$ cat src/rtl/id_ex_stage_if.sv
// Bundle of signals between the ID stage, the ID/EX pipeline register and the PC/IF-ID write enables.
// The master side is the ID stage (and its hazard consumers); the slave side is the ID/EX register.
interface id_ex_stage_if #(
  parameter int DATA_WIDTH = 64,
  parameter int CNT_WIDTH  = 16
);
  logic                  Flush;
  logic [4:0]            IF_ID_RegisterRn1;
  logic [4:0]            IF_ID_RegisterRm2;
  logic [4:0]            IF_ID_RegisterRd;
  logic                  ID_UsesRn1;
  logic                  ID_UsesRm2;
  logic [DATA_WIDTH-1:0] ID_ReadData1;
  logic [DATA_WIDTH-1:0] ID_ReadData2;
  logic [DATA_WIDTH-1:0] ID_SignExtImm;
  logic [DATA_WIDTH-1:0] ID_PC;
  logic                  ID_RegWrite;
  logic                  ID_MemRead;
  logic                  ID_MemWrite;
  logic                  ID_MemToReg;
  logic                  ID_ALUSrc;
  logic                  ID_Branch;
  logic                  ID_UncondBranch;
  logic [1:0]            ID_ALUOp;

  logic [4:0]            ID_EX_RegisterRn1;
  logic [4:0]            ID_EX_RegisterRm2;
  logic [4:0]            ID_EX_RegisterRd;
  logic [DATA_WIDTH-1:0] ID_EX_ReadData1;
  logic [DATA_WIDTH-1:0] ID_EX_ReadData2;
  logic [DATA_WIDTH-1:0] ID_EX_SignExtImm;
  logic [DATA_WIDTH-1:0] ID_EX_PC;
  logic                  ID_EX_RegWrite;
  logic                  ID_EX_MemRead;
  logic                  ID_EX_MemWrite;
  logic                  ID_EX_MemToReg;
  logic                  ID_EX_ALUSrc;
  logic                  ID_EX_Branch;
  logic                  ID_EX_UncondBranch;
  logic [1:0]            ID_EX_ALUOp;
  logic                  PCWrite;
  logic                  IF_ID_Write;
  logic                  Stall;
  logic [CNT_WIDTH-1:0]  StallCount;

  modport master (
    output Flush, IF_ID_RegisterRn1, IF_ID_RegisterRm2, IF_ID_RegisterRd,
           ID_UsesRn1, ID_UsesRm2, ID_ReadData1, ID_ReadData2, ID_SignExtImm, ID_PC,
           ID_RegWrite, ID_MemRead, ID_MemWrite, ID_MemToReg, ID_ALUSrc,
           ID_Branch, ID_UncondBranch, ID_ALUOp,
    input  ID_EX_RegisterRn1, ID_EX_RegisterRm2, ID_EX_RegisterRd,
           ID_EX_ReadData1, ID_EX_ReadData2, ID_EX_SignExtImm, ID_EX_PC,
           ID_EX_RegWrite, ID_EX_MemRead, ID_EX_MemWrite, ID_EX_MemToReg, ID_EX_ALUSrc,
           ID_EX_Branch, ID_EX_UncondBranch, ID_EX_ALUOp,
           PCWrite, IF_ID_Write, Stall, StallCount
  );

  modport slave (
    input  Flush, IF_ID_RegisterRn1, IF_ID_RegisterRm2, IF_ID_RegisterRd,
           ID_UsesRn1, ID_UsesRm2, ID_ReadData1, ID_ReadData2, ID_SignExtImm, ID_PC,
           ID_RegWrite, ID_MemRead, ID_MemWrite, ID_MemToReg, ID_ALUSrc,
           ID_Branch, ID_UncondBranch, ID_ALUOp,
    output ID_EX_RegisterRn1, ID_EX_RegisterRm2, ID_EX_RegisterRd,
           ID_EX_ReadData1, ID_EX_ReadData2, ID_EX_SignExtImm, ID_EX_PC,
           ID_EX_RegWrite, ID_EX_MemRead, ID_EX_MemWrite, ID_EX_MemToReg, ID_EX_ALUSrc,
           ID_EX_Branch, ID_EX_UncondBranch, ID_EX_ALUOp,
           PCWrite, IF_ID_Write, Stall, StallCount
  );
endinterface

$ cat src/rtl/id_ex_stage.sv
// ID/EX pipeline register with load-use hazard detection: one-cycle bubble insertion,
// branch-flush squashing and a saturating count of inserted bubbles.
module id_ex_stage #(
  parameter int DATA_WIDTH = 64,
  parameter int ZERO_REG   = 31,
  parameter int CNT_WIDTH  = 16
) (
  input logic          clk,
  input logic          rst_n,
  id_ex_stage_if.slave bus
);

  typedef enum logic {RUN, BUBBLE} state_e;

  typedef struct packed {
    logic       regWrite;
    logic       memRead;
    logic       memWrite;
    logic       memToReg;
    logic       aluSrc;
    logic       branch;
    logic       uncondBranch;
    logic [1:0] aluOp;
  } ctrl_t;

  localparam logic [4:0] ZeroReg = 5'(ZERO_REG);

  state_e                state_q;
  ctrl_t                 ctrl_d, ctrl_q;
  logic [4:0]            rn1_q, rm2_q, rd_q;
  logic [DATA_WIDTH-1:0] readData1_q, readData2_q, signExtImm_q, pc_q;
  logic [CNT_WIDTH-1:0]  stallCount_d, stallCount_q;
  logic                  hz;
  logic                  stall;

  // Compares the load in EX against the sources the ID instruction really reads.
  always_comb begin
    hz = 1'b0;
    if (ctrl_q.memRead && (rd_q != ZeroReg)) begin
      hz = (bus.ID_UsesRn1 && (rd_q == bus.IF_ID_RegisterRn1)) ||
           (bus.ID_UsesRm2 && (rd_q == bus.IF_ID_RegisterRm2));
    end
  end

  assign stall = hz && !bus.Flush && (state_q == RUN);

  always_comb begin
    ctrl_d = '{regWrite:     bus.ID_RegWrite,
               memRead:      bus.ID_MemRead,
               memWrite:     bus.ID_MemWrite,
               memToReg:     bus.ID_MemToReg,
               aluSrc:       bus.ID_ALUSrc,
               branch:       bus.ID_Branch,
               uncondBranch: bus.ID_UncondBranch,
               aluOp:        bus.ID_ALUOp};
    if (bus.Flush || stall) begin
      ctrl_d = '0;
    end
  end

  always_comb begin
    stallCount_d = stallCount_q;
    if (stall && (stallCount_q != {CNT_WIDTH{1'b1}})) begin
      stallCount_d = stallCount_q + CNT_WIDTH'(1);
    end
  end

  // Flush wins over everything so a redirected fetch never inherits a pending bubble.
  always_ff @(posedge clk or negedge rst_n) begin
    if (!rst_n) begin
      state_q <= RUN;
    end else begin
      unique case (state_q)
        RUN:     state_q <= (stall && !bus.Flush) ? BUBBLE : RUN;
        BUBBLE:  state_q <= RUN;
        default: state_q <= RUN;
      endcase
    end
  end

  always_ff @(posedge clk or negedge rst_n) begin
    if (!rst_n) begin
      ctrl_q       <= '0;
      rn1_q        <= '0;
      rm2_q        <= '0;
      rd_q         <= '0;
      readData1_q  <= '0;
      readData2_q  <= '0;
      signExtImm_q <= '0;
      pc_q         <= '0;
      stallCount_q <= '0;
    end else begin
      ctrl_q       <= ctrl_d;
      rn1_q        <= bus.IF_ID_RegisterRn1;
      rm2_q        <= bus.IF_ID_RegisterRm2;
      rd_q         <= bus.IF_ID_RegisterRd;
      readData1_q  <= bus.ID_ReadData1;
      readData2_q  <= bus.ID_ReadData2;
      signExtImm_q <= bus.ID_SignExtImm;
      pc_q         <= bus.ID_PC;
      stallCount_q <= stallCount_d;
    end
  end

  assign bus.ID_EX_RegisterRn1  = rn1_q;
  assign bus.ID_EX_RegisterRm2  = rm2_q;
  assign bus.ID_EX_RegisterRd   = rd_q;
  assign bus.ID_EX_ReadData1    = readData1_q;
  assign bus.ID_EX_ReadData2    = readData2_q;
  assign bus.ID_EX_SignExtImm   = signExtImm_q;
  assign bus.ID_EX_PC           = pc_q;
  assign bus.ID_EX_RegWrite     = ctrl_q.regWrite;
  assign bus.ID_EX_MemRead      = ctrl_q.memRead;
  assign bus.ID_EX_MemWrite     = ctrl_q.memWrite;
  assign bus.ID_EX_MemToReg     = ctrl_q.memToReg;
  assign bus.ID_EX_ALUSrc       = ctrl_q.aluSrc;
  assign bus.ID_EX_Branch       = ctrl_q.branch;
  assign bus.ID_EX_UncondBranch = ctrl_q.uncondBranch;
  assign bus.ID_EX_ALUOp        = ctrl_q.aluOp;
  assign bus.Stall              = stall;
  assign bus.PCWrite            = !stall;
  assign bus.IF_ID_Write        = !stall;
  assign bus.StallCount         = stallCount_q;

  // A bubble is never followed by a second stall of the same instruction.
  stallOneCycle: assert property (@(posedge clk) disable iff (!rst_n) stall |=> !stall);

endmodule

$ cat src/flat_wrapper.sv
// flat-port wrapper written by rule: the top's interface ports become plain ports
module id_ex_stage_flat 
#(
  parameter int DATA_WIDTH = 64,
  parameter int ZERO_REG   = 31,
  parameter int CNT_WIDTH  = 16
)
  (clk, rst_n, bus_Flush, bus_IF_ID_RegisterRn1, bus_IF_ID_RegisterRm2, bus_IF_ID_RegisterRd, bus_ID_UsesRn1, bus_ID_UsesRm2, bus_ID_ReadData1, bus_ID_ReadData2, bus_ID_SignExtImm, bus_ID_PC, bus_ID_RegWrite, bus_ID_MemRead, bus_ID_MemWrite, bus_ID_MemToReg, bus_ID_ALUSrc, bus_ID_Branch, bus_ID_UncondBranch, bus_ID_ALUOp, bus_ID_EX_RegisterRn1, bus_ID_EX_RegisterRm2, bus_ID_EX_RegisterRd, bus_ID_EX_ReadData1, bus_ID_EX_ReadData2, bus_ID_EX_SignExtImm, bus_ID_EX_PC, bus_ID_EX_RegWrite, bus_ID_EX_MemRead, bus_ID_EX_MemWrite, bus_ID_EX_MemToReg, bus_ID_EX_ALUSrc, bus_ID_EX_Branch, bus_ID_EX_UncondBranch, bus_ID_EX_ALUOp, bus_PCWrite, bus_IF_ID_Write, bus_Stall, bus_StallCount);
  id_ex_stage_if #(.DATA_WIDTH(DATA_WIDTH), .CNT_WIDTH(CNT_WIDTH)) bus_i ();
  input logic clk;
  input logic rst_n;
  input wire logic [$bits(bus_i.Flush)-1:0] bus_Flush;
  input wire logic [$bits(bus_i.IF_ID_RegisterRn1)-1:0] bus_IF_ID_RegisterRn1;
  input wire logic [$bits(bus_i.IF_ID_RegisterRm2)-1:0] bus_IF_ID_RegisterRm2;
  input wire logic [$bits(bus_i.IF_ID_RegisterRd)-1:0] bus_IF_ID_RegisterRd;
  input wire logic [$bits(bus_i.ID_UsesRn1)-1:0] bus_ID_UsesRn1;
  input wire logic [$bits(bus_i.ID_UsesRm2)-1:0] bus_ID_UsesRm2;
  input wire logic [$bits(bus_i.ID_ReadData1)-1:0] bus_ID_ReadData1;
  input wire logic [$bits(bus_i.ID_ReadData2)-1:0] bus_ID_ReadData2;
  input wire logic [$bits(bus_i.ID_SignExtImm)-1:0] bus_ID_SignExtImm;
  input wire logic [$bits(bus_i.ID_PC)-1:0] bus_ID_PC;
  input wire logic [$bits(bus_i.ID_RegWrite)-1:0] bus_ID_RegWrite;
  input wire logic [$bits(bus_i.ID_MemRead)-1:0] bus_ID_MemRead;
  input wire logic [$bits(bus_i.ID_MemWrite)-1:0] bus_ID_MemWrite;
  input wire logic [$bits(bus_i.ID_MemToReg)-1:0] bus_ID_MemToReg;
  input wire logic [$bits(bus_i.ID_ALUSrc)-1:0] bus_ID_ALUSrc;
  input wire logic [$bits(bus_i.ID_Branch)-1:0] bus_ID_Branch;
  input wire logic [$bits(bus_i.ID_UncondBranch)-1:0] bus_ID_UncondBranch;
  input wire logic [$bits(bus_i.ID_ALUOp)-1:0] bus_ID_ALUOp;
  output wire logic [$bits(bus_i.ID_EX_RegisterRn1)-1:0] bus_ID_EX_RegisterRn1;
  output wire logic [$bits(bus_i.ID_EX_RegisterRm2)-1:0] bus_ID_EX_RegisterRm2;
  output wire logic [$bits(bus_i.ID_EX_RegisterRd)-1:0] bus_ID_EX_RegisterRd;
  output wire logic [$bits(bus_i.ID_EX_ReadData1)-1:0] bus_ID_EX_ReadData1;
  output wire logic [$bits(bus_i.ID_EX_ReadData2)-1:0] bus_ID_EX_ReadData2;
  output wire logic [$bits(bus_i.ID_EX_SignExtImm)-1:0] bus_ID_EX_SignExtImm;
  output wire logic [$bits(bus_i.ID_EX_PC)-1:0] bus_ID_EX_PC;
  output wire logic [$bits(bus_i.ID_EX_RegWrite)-1:0] bus_ID_EX_RegWrite;
  output wire logic [$bits(bus_i.ID_EX_MemRead)-1:0] bus_ID_EX_MemRead;
  output wire logic [$bits(bus_i.ID_EX_MemWrite)-1:0] bus_ID_EX_MemWrite;
  output wire logic [$bits(bus_i.ID_EX_MemToReg)-1:0] bus_ID_EX_MemToReg;
  output wire logic [$bits(bus_i.ID_EX_ALUSrc)-1:0] bus_ID_EX_ALUSrc;
  output wire logic [$bits(bus_i.ID_EX_Branch)-1:0] bus_ID_EX_Branch;
  output wire logic [$bits(bus_i.ID_EX_UncondBranch)-1:0] bus_ID_EX_UncondBranch;
  output wire logic [$bits(bus_i.ID_EX_ALUOp)-1:0] bus_ID_EX_ALUOp;
  output wire logic [$bits(bus_i.PCWrite)-1:0] bus_PCWrite;
  output wire logic [$bits(bus_i.IF_ID_Write)-1:0] bus_IF_ID_Write;
  output wire logic [$bits(bus_i.Stall)-1:0] bus_Stall;
  output wire logic [$bits(bus_i.StallCount)-1:0] bus_StallCount;
  assign bus_i.Flush = bus_Flush;
  assign bus_i.IF_ID_RegisterRn1 = bus_IF_ID_RegisterRn1;
  assign bus_i.IF_ID_RegisterRm2 = bus_IF_ID_RegisterRm2;
  assign bus_i.IF_ID_RegisterRd = bus_IF_ID_RegisterRd;
  assign bus_i.ID_UsesRn1 = bus_ID_UsesRn1;
  assign bus_i.ID_UsesRm2 = bus_ID_UsesRm2;
  assign bus_i.ID_ReadData1 = bus_ID_ReadData1;
  assign bus_i.ID_ReadData2 = bus_ID_ReadData2;
  assign bus_i.ID_SignExtImm = bus_ID_SignExtImm;
  assign bus_i.ID_PC = bus_ID_PC;
  assign bus_i.ID_RegWrite = bus_ID_RegWrite;
  assign bus_i.ID_MemRead = bus_ID_MemRead;
  assign bus_i.ID_MemWrite = bus_ID_MemWrite;
  assign bus_i.ID_MemToReg = bus_ID_MemToReg;
  assign bus_i.ID_ALUSrc = bus_ID_ALUSrc;
  assign bus_i.ID_Branch = bus_ID_Branch;
  assign bus_i.ID_UncondBranch = bus_ID_UncondBranch;
  assign bus_i.ID_ALUOp = bus_ID_ALUOp;
  assign bus_ID_EX_RegisterRn1 = bus_i.ID_EX_RegisterRn1;
  assign bus_ID_EX_RegisterRm2 = bus_i.ID_EX_RegisterRm2;
  assign bus_ID_EX_RegisterRd = bus_i.ID_EX_RegisterRd;
  assign bus_ID_EX_ReadData1 = bus_i.ID_EX_ReadData1;
  assign bus_ID_EX_ReadData2 = bus_i.ID_EX_ReadData2;
  assign bus_ID_EX_SignExtImm = bus_i.ID_EX_SignExtImm;
  assign bus_ID_EX_PC = bus_i.ID_EX_PC;
  assign bus_ID_EX_RegWrite = bus_i.ID_EX_RegWrite;
  assign bus_ID_EX_MemRead = bus_i.ID_EX_MemRead;
  assign bus_ID_EX_MemWrite = bus_i.ID_EX_MemWrite;
  assign bus_ID_EX_MemToReg = bus_i.ID_EX_MemToReg;
  assign bus_ID_EX_ALUSrc = bus_i.ID_EX_ALUSrc;
  assign bus_ID_EX_Branch = bus_i.ID_EX_Branch;
  assign bus_ID_EX_UncondBranch = bus_i.ID_EX_UncondBranch;
  assign bus_ID_EX_ALUOp = bus_i.ID_EX_ALUOp;
  assign bus_PCWrite = bus_i.PCWrite;
  assign bus_IF_ID_Write = bus_i.IF_ID_Write;
  assign bus_Stall = bus_i.Stall;
  assign bus_StallCount = bus_i.StallCount;
  id_ex_stage #(.DATA_WIDTH(DATA_WIDTH), .ZERO_REG(ZERO_REG), .CNT_WIDTH(CNT_WIDTH)) u_core (.clk(clk), .rst_n(rst_n), .bus(bus_i));
endmodule
$ cat config.mk
export PLATFORM = ihp-sg13g2
export DESIGN_NAME = id_ex_stage_flat
export DESIGN_NICKNAME = d
export VERILOG_FILES = /design/src/rtl/id_ex_stage_if.sv /design/src/rtl/id_ex_stage.sv /design/src/flat_wrapper.sv
export SDC_FILE = /design/constraint.sdc
export NUM_CORES = 1
export LEC_CHECK = 0
export BUFFER_PORTS_ARGS = -buffer_cell sg13g2_buf_2
export CAP_MARGIN = 20
export CORE_MARGIN = 20
export CORE_UTILIZATION = 39
export DETAILED_ROUTE_END_ITERATION = 6
export PLACE_DENSITY = 0.82
export REMOVE_ABC_BUFFERS = 1
export SYNTH_ARGS = -nofsm -noshare
export SYNTH_HDL_FRONTEND = slang
export SYNTH_SLANG_ARGS = --single-unit
$ cat constraint.sdc
create_clock -name clk -period 1.12 [get_ports clk]
set_input_delay 0.056 -clock clk [delete_from_list [all_inputs] [get_ports clk]]
set_output_delay 0.056 -clock clk [all_outputs]
set_load 0.01 [all_outputs]
==> reports/summary.txt, run 1 <==
Mapped Cells: 405
Hold Path Sink: u_core.bus.StallCount[11]$_DFFE_PN0P_
Clock Latency Late Sink: 0.30 ns
RSZ-0062 raised after global routing: true
hpwl dp: 40.29 mm
Synth warnings: 1
Layout Nets: 1,699
DRT Pass-1 Iters: 4
Routed Wire Length: 65.78 mm
Core Region: 39,250 sq um
vias in the first global route: 7,954
skew final: 0.003282 ns
H-tree lvl count: 3
Worst setup EP type: flop
clock sink count: 297
FMAX: 736.7 MHz
Clock Tree Buf Depth: 3
die area: 57,720 sq um
Initial Util: 39.85%
setup violators final: 28
leak pwr: 1.028 uW
status: complete, but fails checks
total grt overflow: 0
max-fanout violation count: 0
port bufs: 583
Hold Violations, Final: 0
post-synthesis cell area: 15,640 sq um
r2r setup slk: -0.24 ns
Hold Startpoint: bus_Flush
Yosys cell types: 24
# Taps: 0
worst vdd ir: 15,980 uV
total power per unit cell area: 899.7 nW/um^2
part of the Yosys area used for sequential elements: 93.03%
FF-to-FF path depth: 8
Critical Path AT: 1.54 ns
CTS tree: built
NetSw: 4288 uW
launching point of the worst reg2reg path: u_core.bus.ID_EX_RegisterRd[4]$_DFF_PN0_
initial antenna violation count: 0
Area Growth Syn to Fin: 83.93%
gr usage total: 13.24%
worst slew pin tran: 0.2630 ns
Synth area leader: dfrbpq_1
post-synth top area share: 93.03%
gpl congestion: 0.6483
multi-input logic area: 1158 sq um
CTS root buffer: buf_8
Seq. cell area: 14,560 sq um
Die X: 240.3 um
row cnt: 52
DR vias: 8,075
combinational share of power: 7.8%
Worst Path Max Fanout: 5
Worst setup SP type: flop
Seq cells post-synth: 297
max_cap viols: 0
Final TNS setup: -4.633 ns
Ports: 584
routed length per instance: 46.45 um
Ant. Diodes: 0
pin count of the biggest net entering global routing: 9
failing checks: negative setup slack
Fill cells: 1,283
Sw Share: 16.57%
number of CTS-inserted buffers: 47
Fin Hold WS: 0.1505 ns
Clk network pwr share: 35.4%
global-route wire length before repair: 81.68 mm
Vias/cell: 5.703
CP Class: flop to flop
Final Slew Violations: 0
share of layout cells above drive strength 1: 49.93%
Sequential Power Share: 56.8%
period utilization: 121.2%
Setup WS post-layout: -0.2374 ns
RR Endpoint: u_core.bus.StallCount[14]$_DFFE_PN0P_
synthesized area per cell: 38.62 sq um
Area contributors post-synth: dfrbpq_1 93%, xor2_1 1.8%, nor4_1 0.97%
Min-Delay Path Depth: 5
Die H: 240.3 um
Slew Limit Headroom: 89.51%
Worst-path clk slew: 0.03 ns
WP data required: 1.30 ns
crit path time final: 1.357 ns
antenna viol nets, final: 0
Worst Hold Class: input port to flop
Cell Int Power: 21,590 uW
DRC viols: 0
DR iter-0 viols: 570
==> registers in the layout, indices dropped and copies added, names as in the netlist <==
signal                         cells
u_core.bus.ID_EX_PC               64
u_core.bus.ID_EX_ReadData1        64
u_core.bus.ID_EX_ReadData2        64
u_core.bus.ID_EX_SignExtImm       64
u_core.bus.StallCount             16
u_core.bus.ID_EX_RegisterRd        5
u_core.bus.ID_EX_RegisterRm2       5
u_core.bus.ID_EX_RegisterRn1       5
u_core.bus.ID_EX_ALUOp             2
u_core.bus.ID_EX_ALUSrc            1
u_core.bus.ID_EX_Branch            1
u_core.bus.ID_EX_MemRead           1
u_core.bus.ID_EX_MemToReg          1
u_core.bus.ID_EX_MemWrite          1
u_core.bus.ID_EX_RegWrite          1
u_core.bus.ID_EX_UncondBranch      1
u_core.state_q                     1
==> layout by cell type (no fill, tap or decap) <==
cell,instances
xor2_1,19
nand3_1,6
buf_4,5
or4_1,1
buf_8,21
dfrbpq_2,5
buf_16,41
inv_2,1
buf_2,607
nand2_1,5
xnor2_1,4
nor2_1,5
nand2b_1,2
a22oi_1,1
nor3_2,4
inv_1,16
dlygate4sd3_1,280
mux2_1,2
dfrbpq_1,292
nand2_2,2
nand4_1,7
and4_1,1
and2_1,3
o21ai_1,1
a21oi_2,1
nor4_2,14
buf_1,62
or2_1,2
nor2_2,6
==> cell type report <==
cell class,instances,share of cell area (%)
clock buffers,50,7.203
flip-flops and latches,297,50.61
repair buffers,966,37.84
multi-input cells,86,4.024
clock inverters,1,0.01892
inverters,16,0.3091
==> stage by stage <==
step / total power, uW / cells / util (%) / setup slack, ns / cell area [sq um]
after detailed placement: 15980 / 1078 / 55.43 / -0.1814 / 21750
after global routing: 26350 / 1416 / 73.29 / -0.3053 / 28770
after CTS: 25440 / 1362 / 70.86 / -0.1252 / 27810
after global placement: 15930 / 1077 / 55.41 / -0.1100 / 21750
final: 25880 / 1416 / 73.29 / -0.2374 / 28770
after floorplan: 14910 / 399 / - / -0.2320 / 15590
==> power by group through the flow <==
| stage | sequential (uW) | clock (uW) | combinational [uW] |
|---|---|---|---|
| 2_1_floorplan | 14900 | 0 | 53.0 |
| 3_3_place_gp | 14700 | 0 | 1210 |
| 3_5_place_dp | 14700 | 0 | 1240 |
| 4_1_cts | 14700 | 9000 | 1790 |
| 5_1_grt | 14700 | 9520 | 2110 |
| 6_report | 14700 | 9170 | 2020 |
==> Yosys cell counts <==
cell        n
a21oi_1     1
o21ai_1     1
or4_1       1
a22oi_1     1
mux2_1      2
nor3_1      4
or2_1       2
and4_1      1
xor2_1     19
nor2_2      1
nand4_1     7
buf_2       2
xnor2_1     4
nand2_2     1
inv_1      16
and2_1      3
buf_1       3
buf_4       1
nor4_1     14
dfrbpq_1  297
nor2_1     10
nand2_1     6
nand3_1     6
nand2b_1    2
==> worst max-delay path, cell delays in order, from the launching register on <==
cell,delay (ns)
dfrbpq_2,0.20
xor2_1,0.13
nor4_2,0.18
a22oi_1,0.11
buf_4,0.11
buf_1,0.08
buf_8,0.08
nor4_2,0.15
mux2_1,0.20
==> cell families (layout without fill, tap and decap cells) <==
kind of cell,count (synthesis),after routing,synth area share [%]
DFF,297,297,93.03
and+or+nand+nor,58,58,3.515
xor gates and xnor gates,23,23,2.135
buffers and inverters,22,1033,0.9049
AOI/OAI and AO/OA,3,3,0.1854
muxes,2,2,0.2320
==> worst max-delay path by stage <==
| stage | to | startpoint | slack (ns) |
|---|---|---|---|
| floorplan | u_core.bus.ID_EX_ALUOp[0]$_DFF_PN0_ | u_core.bus.ID_EX_RegisterRd[2]$_DFF_PN0_ | -0.23 |
| global placement | u_core.bus.ID_EX_ALUSrc$_DFF_PN0_ | u_core.bus.ID_EX_RegisterRd[0]$_DFF_PN0_ | -0.11 |
| detailed placement | u_core.bus.StallCount[1]$_DFFE_PN0P_ | u_core.bus.ID_EX_RegisterRd[1]$_DFF_PN0_ | -0.18 |
| CTS | bus_IF_ID_Write | u_core.bus.ID_EX_RegisterRd[2]$_DFF_PN0_ | -0.13 |
| global route | u_core.bus.StallCount[14]$_DFFE_PN0P_ | u_core.bus.ID_EX_RegisterRd[1]$_DFF_PN0_ | -0.31 |
| finish | u_core.bus.StallCount[14]$_DFFE_PN0P_ | u_core.bus.ID_EX_RegisterRd[4]$_DFF_PN0_ | -0.24 |
==> metal layers <==
| metal | vias up | global-route usage (%) | routed length (um) |
|---|---|---|---|
| Metal1 | 3591 | - | - |
| Metal2 | 4149 | 34.06 | 35600 |
| Metal3 | 333 | 19.73 | 27340 |
| Metal4 | 2 | 0.7297 | 2824 |
| Metal5 | - | 0.08953 | 19 |
==> what timing repair did <==
action | in CTS | in global routing
endpoints found under the setup margin | 28 | 28
hold buffers | 228 | 52
pin swaps | 25 | 24
endpoints found under the hold margin | 280 | 52
gates resized for setup | 30 | 16
setup buffers | 5 | 3
Note: power is estimated with default switching activity, not from simulation.
==> run 2: changes to the inputs <==
Settings changed: RECOVER_POWER set to 50.
==> run 2 against run 1 <==
Against the previous run: the flow still finishes with violations (negative setup slack); maximum frequency shrank 0.62%; critical path type unchanged; wire length barely moved; largest cell class unchanged; via count shrank 0.20%; highest routed layer unchanged; register-to-register slack about the same; utilization fell by 0.35 points.
==> reports/summary.txt, run 2 (synthesized netlist as in run 1, its figures left out) <==
gpl congestion: 0.6483 (unchanged)
Hold Startpoint: bus_Flush (unchanged)
total grt overflow: 0 (unchanged)
Layout Nets: 1,699 (unchanged)
setup violators final: 28 (unchanged)
routing usage on Metal4: 0.7297% (unchanged)
DRT Pass-1 Iters: 4 (unchanged)
FF-to-FF path depth: 9 (was 8)
row cnt: 52 (unchanged)
Vias/cell: 5.691 (was 5.703)
Clock Latency Late Sink: 0.30 ns (about the same)
CP peak stage delay: 0.21 ns (was 0.20 ns)
CP bufs+invs: 4 (was 3)
total power per unit cell area: 903.1 nW/um^2 (was 899.7 nW/um^2)
Area Growth Syn to Fin: 83.06% (was 83.93%)
Die H: 240.3 um (unchanged)
Critical Path AT: 1.54 ns (about the same)
Clock Tree Buf Depth: 3 (unchanged)
launching point of the worst reg2reg path: u_core.bus.ID_EX_RegisterRd[1]$_DFF_PN0_ (was u_core.bus.ID_EX_RegisterRd[4]$_DFF_PN0_)
failing checks: negative setup slack (unchanged)
Ports: 584 (unchanged)
crit path time final: 1.366 ns (was 1.357 ns)
Metal2 Use GR: 34.06% (unchanged)
GR peak layer: Metal2 (unchanged)
Min-Delay Path Depth: 5 (unchanged)
worst path cell trace: xor2_1 > nor4_2 > a22oi_1 > buf_4 > buf_1 > buf_8 > buf_8 > nor4_2 > xor2_1 (was xor2_1 > nor4_2 > a22oi_1 > buf_4 > buf_1 > buf_8 > nor4_2 > mux2_1)
leak pwr: 1.026 uW (was 1.028 uW)
Hold Violations, Final: 0 (unchanged)
share of layout cells above drive strength 1: 45.76% (was 49.93%)
max-fanout violation count: 0 (unchanged)
CTS root buffer: buf_8 (unchanged)
initial antenna violation count: 0 (unchanged)
FMAX: 732.1 MHz (was 736.7 MHz)
Routed Wire Length: 65.82 mm (was 65.78 mm)
global-route wire length before repair: 81.68 mm (unchanged)
most frequent cells in the layout: 550 x buf_2, 292 x dfrbpq_1, 280 x dlygate4sd3_1 (was 607 x buf_2, 292 x dfrbpq_1, 280 x dlygate4sd3_1)
RR Endpoint: u_core.bus.StallCount[8]$_DFFE_PN0P_ (was u_core.bus.StallCount[14]$_DFFE_PN0P_)
fin cells: 1,416 (unchanged)
Worst Hold Class: input port to flop (unchanged)
Die X: 240.3 um (unchanged)
gr usage total: 13.24% (unchanged)
H-tree lvl count: 3 (unchanged)
die area: 57,720 sq um (unchanged)
Fill cells: 1,325 (was 1,283)
pin count of the biggest net entering global routing: 9 (unchanged)
antenna viol nets, final: 0 (unchanged)
Hold Path Sink: u_core.bus.StallCount[11]$_DFFE_PN0P_ (unchanged)
Fin Hold WS: 0.1506 ns (was 0.1505 ns)
clock sink count: 297 (unchanged)
placed inst area: 21,750 sq um (unchanged)
Worst Path Max Fanout: 5 (unchanged)
period utilization: 122.0% (was 121.2%)
port bufs: 583 (unchanged)
placed cells: 1,078 (unchanged)
DR iter-0 viols: 578 (was 570)
Final Slew Violations: 0 (unchanged)
Ant. Diodes: 0 (unchanged)
worst vdd ir: 15,880 uV (was 15,980 uV)
RSZ-0062 raised after global routing: true (unchanged)
CTS tree: built (unchanged)
Worst setup EP type: flop (unchanged)
number of CTS-inserted buffers: 47 (unchanged)
Worst-path clk slew: 0.03 ns (about the same)
Worst setup SP type: flop (unchanged)
DRC viols: 0 (unchanged)
fin util: 72.95% (was 73.29%)
status: complete, but fails checks (unchanged)
Slew Limit Headroom: 87.87% (was 89.51%)
max_cap viols: 0 (unchanged)
skew final: 0.003068 ns (was 0.003282 ns)
vias in the first global route: 7,954 (unchanged)
CP Class: flop to flop (unchanged)
Core Region: 39,250 sq um (unchanged)
r2r setup slk: -0.25 ns (was -0.24 ns)
hpwl dp: 40.29 mm (unchanged)
WP data required: 1.29 ns (was 1.30 ns)
commonest non-fill, non-tap cell in the layout: buf_2 (unchanged)
Slowest-stage cell, CP: dfrbpq_2 (unchanged)
routing usage on Metal3: 19.73% (unchanged)
design area: 28,630 sq um (was 28,770 sq um)
routed length per instance: 46.49 um (was 46.45 um)
DR vias: 8,059 (was 8,075)
Setup WS post-layout: -0.2459 ns (was -0.2374 ns)
# Taps: 0 (unchanged)
worst slew pin tran: 0.3042 ns (was 0.2630 ns)
CP delay by family, top: buffers and inverters (was simple AND/OR/NAND/NOR gates)
Initial Util: 39.85% (unchanged)
-- run 2: changes by cell type in the layout (fill, tap and decap cells not counted) --
cell and delta:
buf_1 +59, buf_2 -57, buf_8 -2
-- run 2: final cells by class --
cell class / count / area [sq um] / share of cell area [%]
flip-flops and latches: 297 / 14560 / 50.85
repair buffers: 966 / 10750 / 37.54
clock buffers: 50 / 2072 / 7.237
multi-input cells: 86 / 1158 / 4.043
inverters: 16 / 88.91 / 0.3105
clock inverters: 1 / 5.443 / 0.01901
-- run 2: power breakdown --
part           internal [uW]  switching (uW)  total, uW
clock                   5900            3270       9160
combinational           1120             873       2000
sequential             14500             149      14700
-- run 2: through the flow --
stage,TNS (ns),setup WS [ns],power (uW)
CTS,-2.052,-0.1252,25440
floorplan,-4.531,-0.2320,14910
detailed placement,-3.302,-0.1814,15980
global route,-6.565,-0.3053,26320
finish,-4.828,-0.2459,25860
global placement,-1.948,-0.1100,15930
-- run 2: metal layers --
layer	part of all wire [%]	wire length [um]	vias up
Metal5	0.029	19	-
Metal4	4.1	2678	2
Metal3	42	27420	330
Metal2	54	35700	4134
Metal1	-	-	3593
-- run 2: tightest hold or removal path: cells and delay by family --
kind          cells  cell delay [ns]
buf+inv           2             0.18
xor+xnor          1             0.04
simple gates      2             0.13
-- run 2: what timing repair did --
| item | 4_1_cts | 5_1_grt |
|---|---|---|
| setup buffers | 5 | 3 |
| endpoints found under the hold margin | 280 | 52 |
| pin swaps | 25 | 24 |
| setup endpoints to repair | 28 | 28 |
| gates resized for setup | 30 | 16 |
| hold buffers | 228 | 52 |
-- run 2: worst max-delay path by stage --
stage,from,to,slack [ns],cells past startpoint
floorplan,u_core.bus.ID_EX_RegisterRd[2]$_DFF_PN0_,u_core.bus.ID_EX_ALUOp[0]$_DFF_PN0_,-0.23,5
global placement,u_core.bus.ID_EX_RegisterRd[0]$_DFF_PN0_,u_core.bus.ID_EX_ALUSrc$_DFF_PN0_,-0.11,8
detailed placement,u_core.bus.ID_EX_RegisterRd[1]$_DFF_PN0_,u_core.bus.StallCount[1]$_DFFE_PN0P_,-0.18,7
CTS,u_core.bus.ID_EX_RegisterRd[2]$_DFF_PN0_,bus_IF_ID_Write,-0.13,7
global route,u_core.bus.ID_EX_RegisterRd[1]$_DFF_PN0_,u_core.bus.StallCount[14]$_DFFE_PN0P_,-0.31,8
finish,u_core.bus.ID_EX_RegisterRd[1]$_DFF_PN0_,u_core.bus.StallCount[8]$_DFFE_PN0P_,-0.25,9
==> run 3: changes to the inputs <==
Settings changed: SETUP_SLACK_MARGIN set to 0.05.
==> run 3 against run 2 <==
Against the previous run: the run still ends with negative setup slack unresolved; non-clock buffer count up 1; via count is 0.92% higher; global-route usage increased by 0.065 points; count of clock-buffer cells in the layout did not move; die area did not move; cell count about the same; worst hold slack got worse by 0.028 ns; first-iteration DRC count up 13%; largest cell class unchanged.
==> reports/summary.txt, run 3 (synthesized netlist as in run 1, its figures left out) <==
Ports: 584 (unchanged)
FMAX: 713.4 MHz (was 732.1 MHz)
Final TNS setup: -6.062 ns (was -4.828 ns)
Worst setup EP type: flop (unchanged)
Worst setup SP type: flop (unchanged)
port bufs: 583 (unchanged)
worst slew pin tran: 0.3183 ns (was 0.3042 ns)
total grt overflow: 0 (unchanged)
combinational share of power: 7.6% (was 7.7%)
CTS root buffer: buf_8 (unchanged)
Initial Util: 39.85% (unchanged)
Min-Delay Path Depth: 5 (unchanged)
period utilization: 125.2% (was 122.0%)
r2r setup slk: -0.28 ns (was -0.25 ns)
DR iter-0 viols: 655 (was 578)
most frequent cells in the layout: 517 x buf_2, 293 x dfrbpq_1, 280 x dlygate4sd3_1 (was 550 x buf_2, 292 x dfrbpq_1, 280 x dlygate4sd3_1)
RSZ-0062 raised after global routing: true (unchanged)
die area: 57,720 sq um (unchanged)
design area: 28,500 sq um (was 28,630 sq um)
max_cap viols: 0 (unchanged)
Die X: 240.3 um (unchanged)
Metal4 WL post-DR: 2.969 mm (was 2.678 mm)
Clock Tree Buf Depth: 3 (unchanged)
DR vias: 8,133 (was 8,059)
Area Growth Syn to Fin: 82.19% (was 83.06%)
Critical Path AT: 1.57 ns (was 1.54 ns)
# Taps: 0 (unchanged)
Sw Share: 16.62% (was 16.58%)
placed inst area: 21,750 sq um (unchanged)
global-route wire length before repair: 82.15 mm (was 81.68 mm)
skew final: 0.004959 ns (was 0.003068 ns)
pin count of the biggest net entering global routing: 9 (unchanged)
failing checks: negative setup slack (unchanged)
crit path time final: 1.402 ns (was 1.366 ns)
share of layout cells above drive strength 1: 42.98% (was 45.76%)
Worst-path clk slew: 0.03 ns (about the same)
Setup WS post-layout: -0.2818 ns (was -0.2459 ns)
CP Class: flop to flop (unchanged)
gpl congestion: 0.6483 (unchanged)
NetSw: 4294 uW (was 4288 uW)
leak pwr: 1.023 uW (was 1.026 uW)
WL Metal2: 35.28 mm (was 35.70 mm)
DRT Pass-1 Iters: 5 (was 4)
row cnt: 52 (unchanged)
setup violators final: 28 (unchanged)
FF-to-FF path depth: 10 (was 9)
vias in the first global route: 7,996 (was 7,954)
status: complete, but fails checks (unchanged)
Slew Limit Headroom: 87.31% (was 87.87%)
Clk network pwr share: 35.5% (was 35.4%)
Core Region: 39,250 sq um (unchanged)
gr usage total: 13.31% (was 13.24%)
WP data required: 1.29 ns (about the same)
total power per unit cell area: 906.7 nW/um^2 (was 903.1 nW/um^2)
commonest non-fill, non-tap cell in the layout: buf_2 (unchanged)
routed length per instance: 46.39 um (was 46.49 um)
Clock Latency Late Sink: 0.30 ns (about the same)
Final Slew Violations: 0 (unchanged)
Cell Int Power: 21,540 uW (was 21,570 uW)
H-tree lvl count: 3 (unchanged)
DRC viols: 0 (unchanged)
number of CTS-inserted buffers: 47 (unchanged)
Routed Wire Length: 65.73 mm (was 65.82 mm)
initial antenna violation count: 0 (unchanged)
Worst Hold Class: input port to flop (unchanged)
hpwl dp: 40.29 mm (unchanged)
Ant. Diodes: 0 (unchanged)
antenna viol nets, final: 0 (unchanged)
Metal3 WL: 27.46 mm (was 27.42 mm)
Sequential Power Share: 56.9% (was 56.8%)
max-fanout violation count: 0 (unchanged)
Hold Violations, Final: 0 (unchanged)
Die H: 240.3 um (unchanged)
CTS tree: built (unchanged)
clock sink count: 297 (unchanged)
Layout Nets: 1,700 (was 1,699)
worst vdd ir: 14,000 uV (was 15,880 uV)
Vias/cell: 5.740 (was 5.691)
Worst Path Max Fanout: 5 (unchanged)
## run 3: cell count changes in the layout (fill, tap and decap cells not counted), sizes merged
cell and change:
buf +1
## run 3: final timing paths
path                                                        endpoint                                      from
setup / recovery                u_core.bus.StallCount[8]$_DFFE_PN0P_  u_core.bus.ID_EX_RegisterRd[2]$_DFF_PN0_
hold / removal                 u_core.bus.StallCount[11]$_DFFE_PN0P_                                 bus_Flush
setup reg to reg                u_core.bus.StallCount[8]$_DFFE_PN0P_  u_core.bus.ID_EX_RegisterRd[2]$_DFF_PN0_
hold reg to reg                 u_core.bus.StallCount[3]$_DFFE_PN0P_      u_core.bus.StallCount[3]$_DFFE_PN0P_
max in group asynchronous    u_core.bus.ID_EX_ReadData1[6]$_DFF_PN0_                                     rst_n
min in group asynchronous  u_core.bus.ID_EX_SignExtImm[42]$_DFF_PN0_                                     rst_n
## run 3: per-stage QoR
stage / util (%) / std cells / setup slack (ns) / hold WS [ns] / total power, uW
floorplan: - / 399 / -0.2320 / 0.08823 / 14910
global placement: 55.41 / 1077 / -0.1100 / 0.1469 / 15930
detailed placement: 55.43 / 1078 / -0.1814 / 0.1470 / 15980
CTS: 70.93 / 1363 / -0.1251 / -0.1686 / 25450
global route: 72.60 / 1417 / -0.3918 / 0.1286 / 26300
finish: 72.60 / 1417 / -0.2818 / 0.1226 / 25840
## run 3: critical path, cell delays in order, from the launching register on
cell	delay, ns
dfrbpq_1	0.22
buf_1	0.15
xnor2_1	0.13
and2_1	0.11
a22oi_1	0.05
buf_4	0.11
buf_1	0.08
buf_8	0.08
buf_8	0.08
nor4_2	0.11
xor2_1	0.14
## run 3: timing repair
item,in CTS,in global routing
pin swaps,25,22
resized for setup,33,6
setup buffers,6,2
hold buffers,228,52
endpoints found under the setup margin,28,28
endpoints found under the hold margin,280,52
## run 3: layout make-up
class | instances | area (sq um)
Clock buffer | 50 | 2072
Timing Repair Buffer | 967 | 10610
Fill cell | 1372 | 10750
Clock inverter | 1 | 5.443
Multi-Input combinational cell | 86 | 1158
Sequential cell | 297 | 14560
Inverter | 16 | 88.91
## run 3: power by group through the flow
stage,Clock [uW],Sequential [uW],Combinational [uW]
final,9170,14700,1970
after global routing,9530,14700,2060
after CTS,9000,14700,1790
after detailed placement,0,14700,1240
after global placement,0,14700,1210
after floorplan,0,14900,53.0
## run 3: per-layer routing
metal   vias up  GRT usage, %  share of wire (%)
Metal4        2        0.6695                4.5
Metal5        -       0.08953              0.029
Metal3      357         19.93                 42
Metal1     3591             -                  -
Metal2     4183         34.15                 54
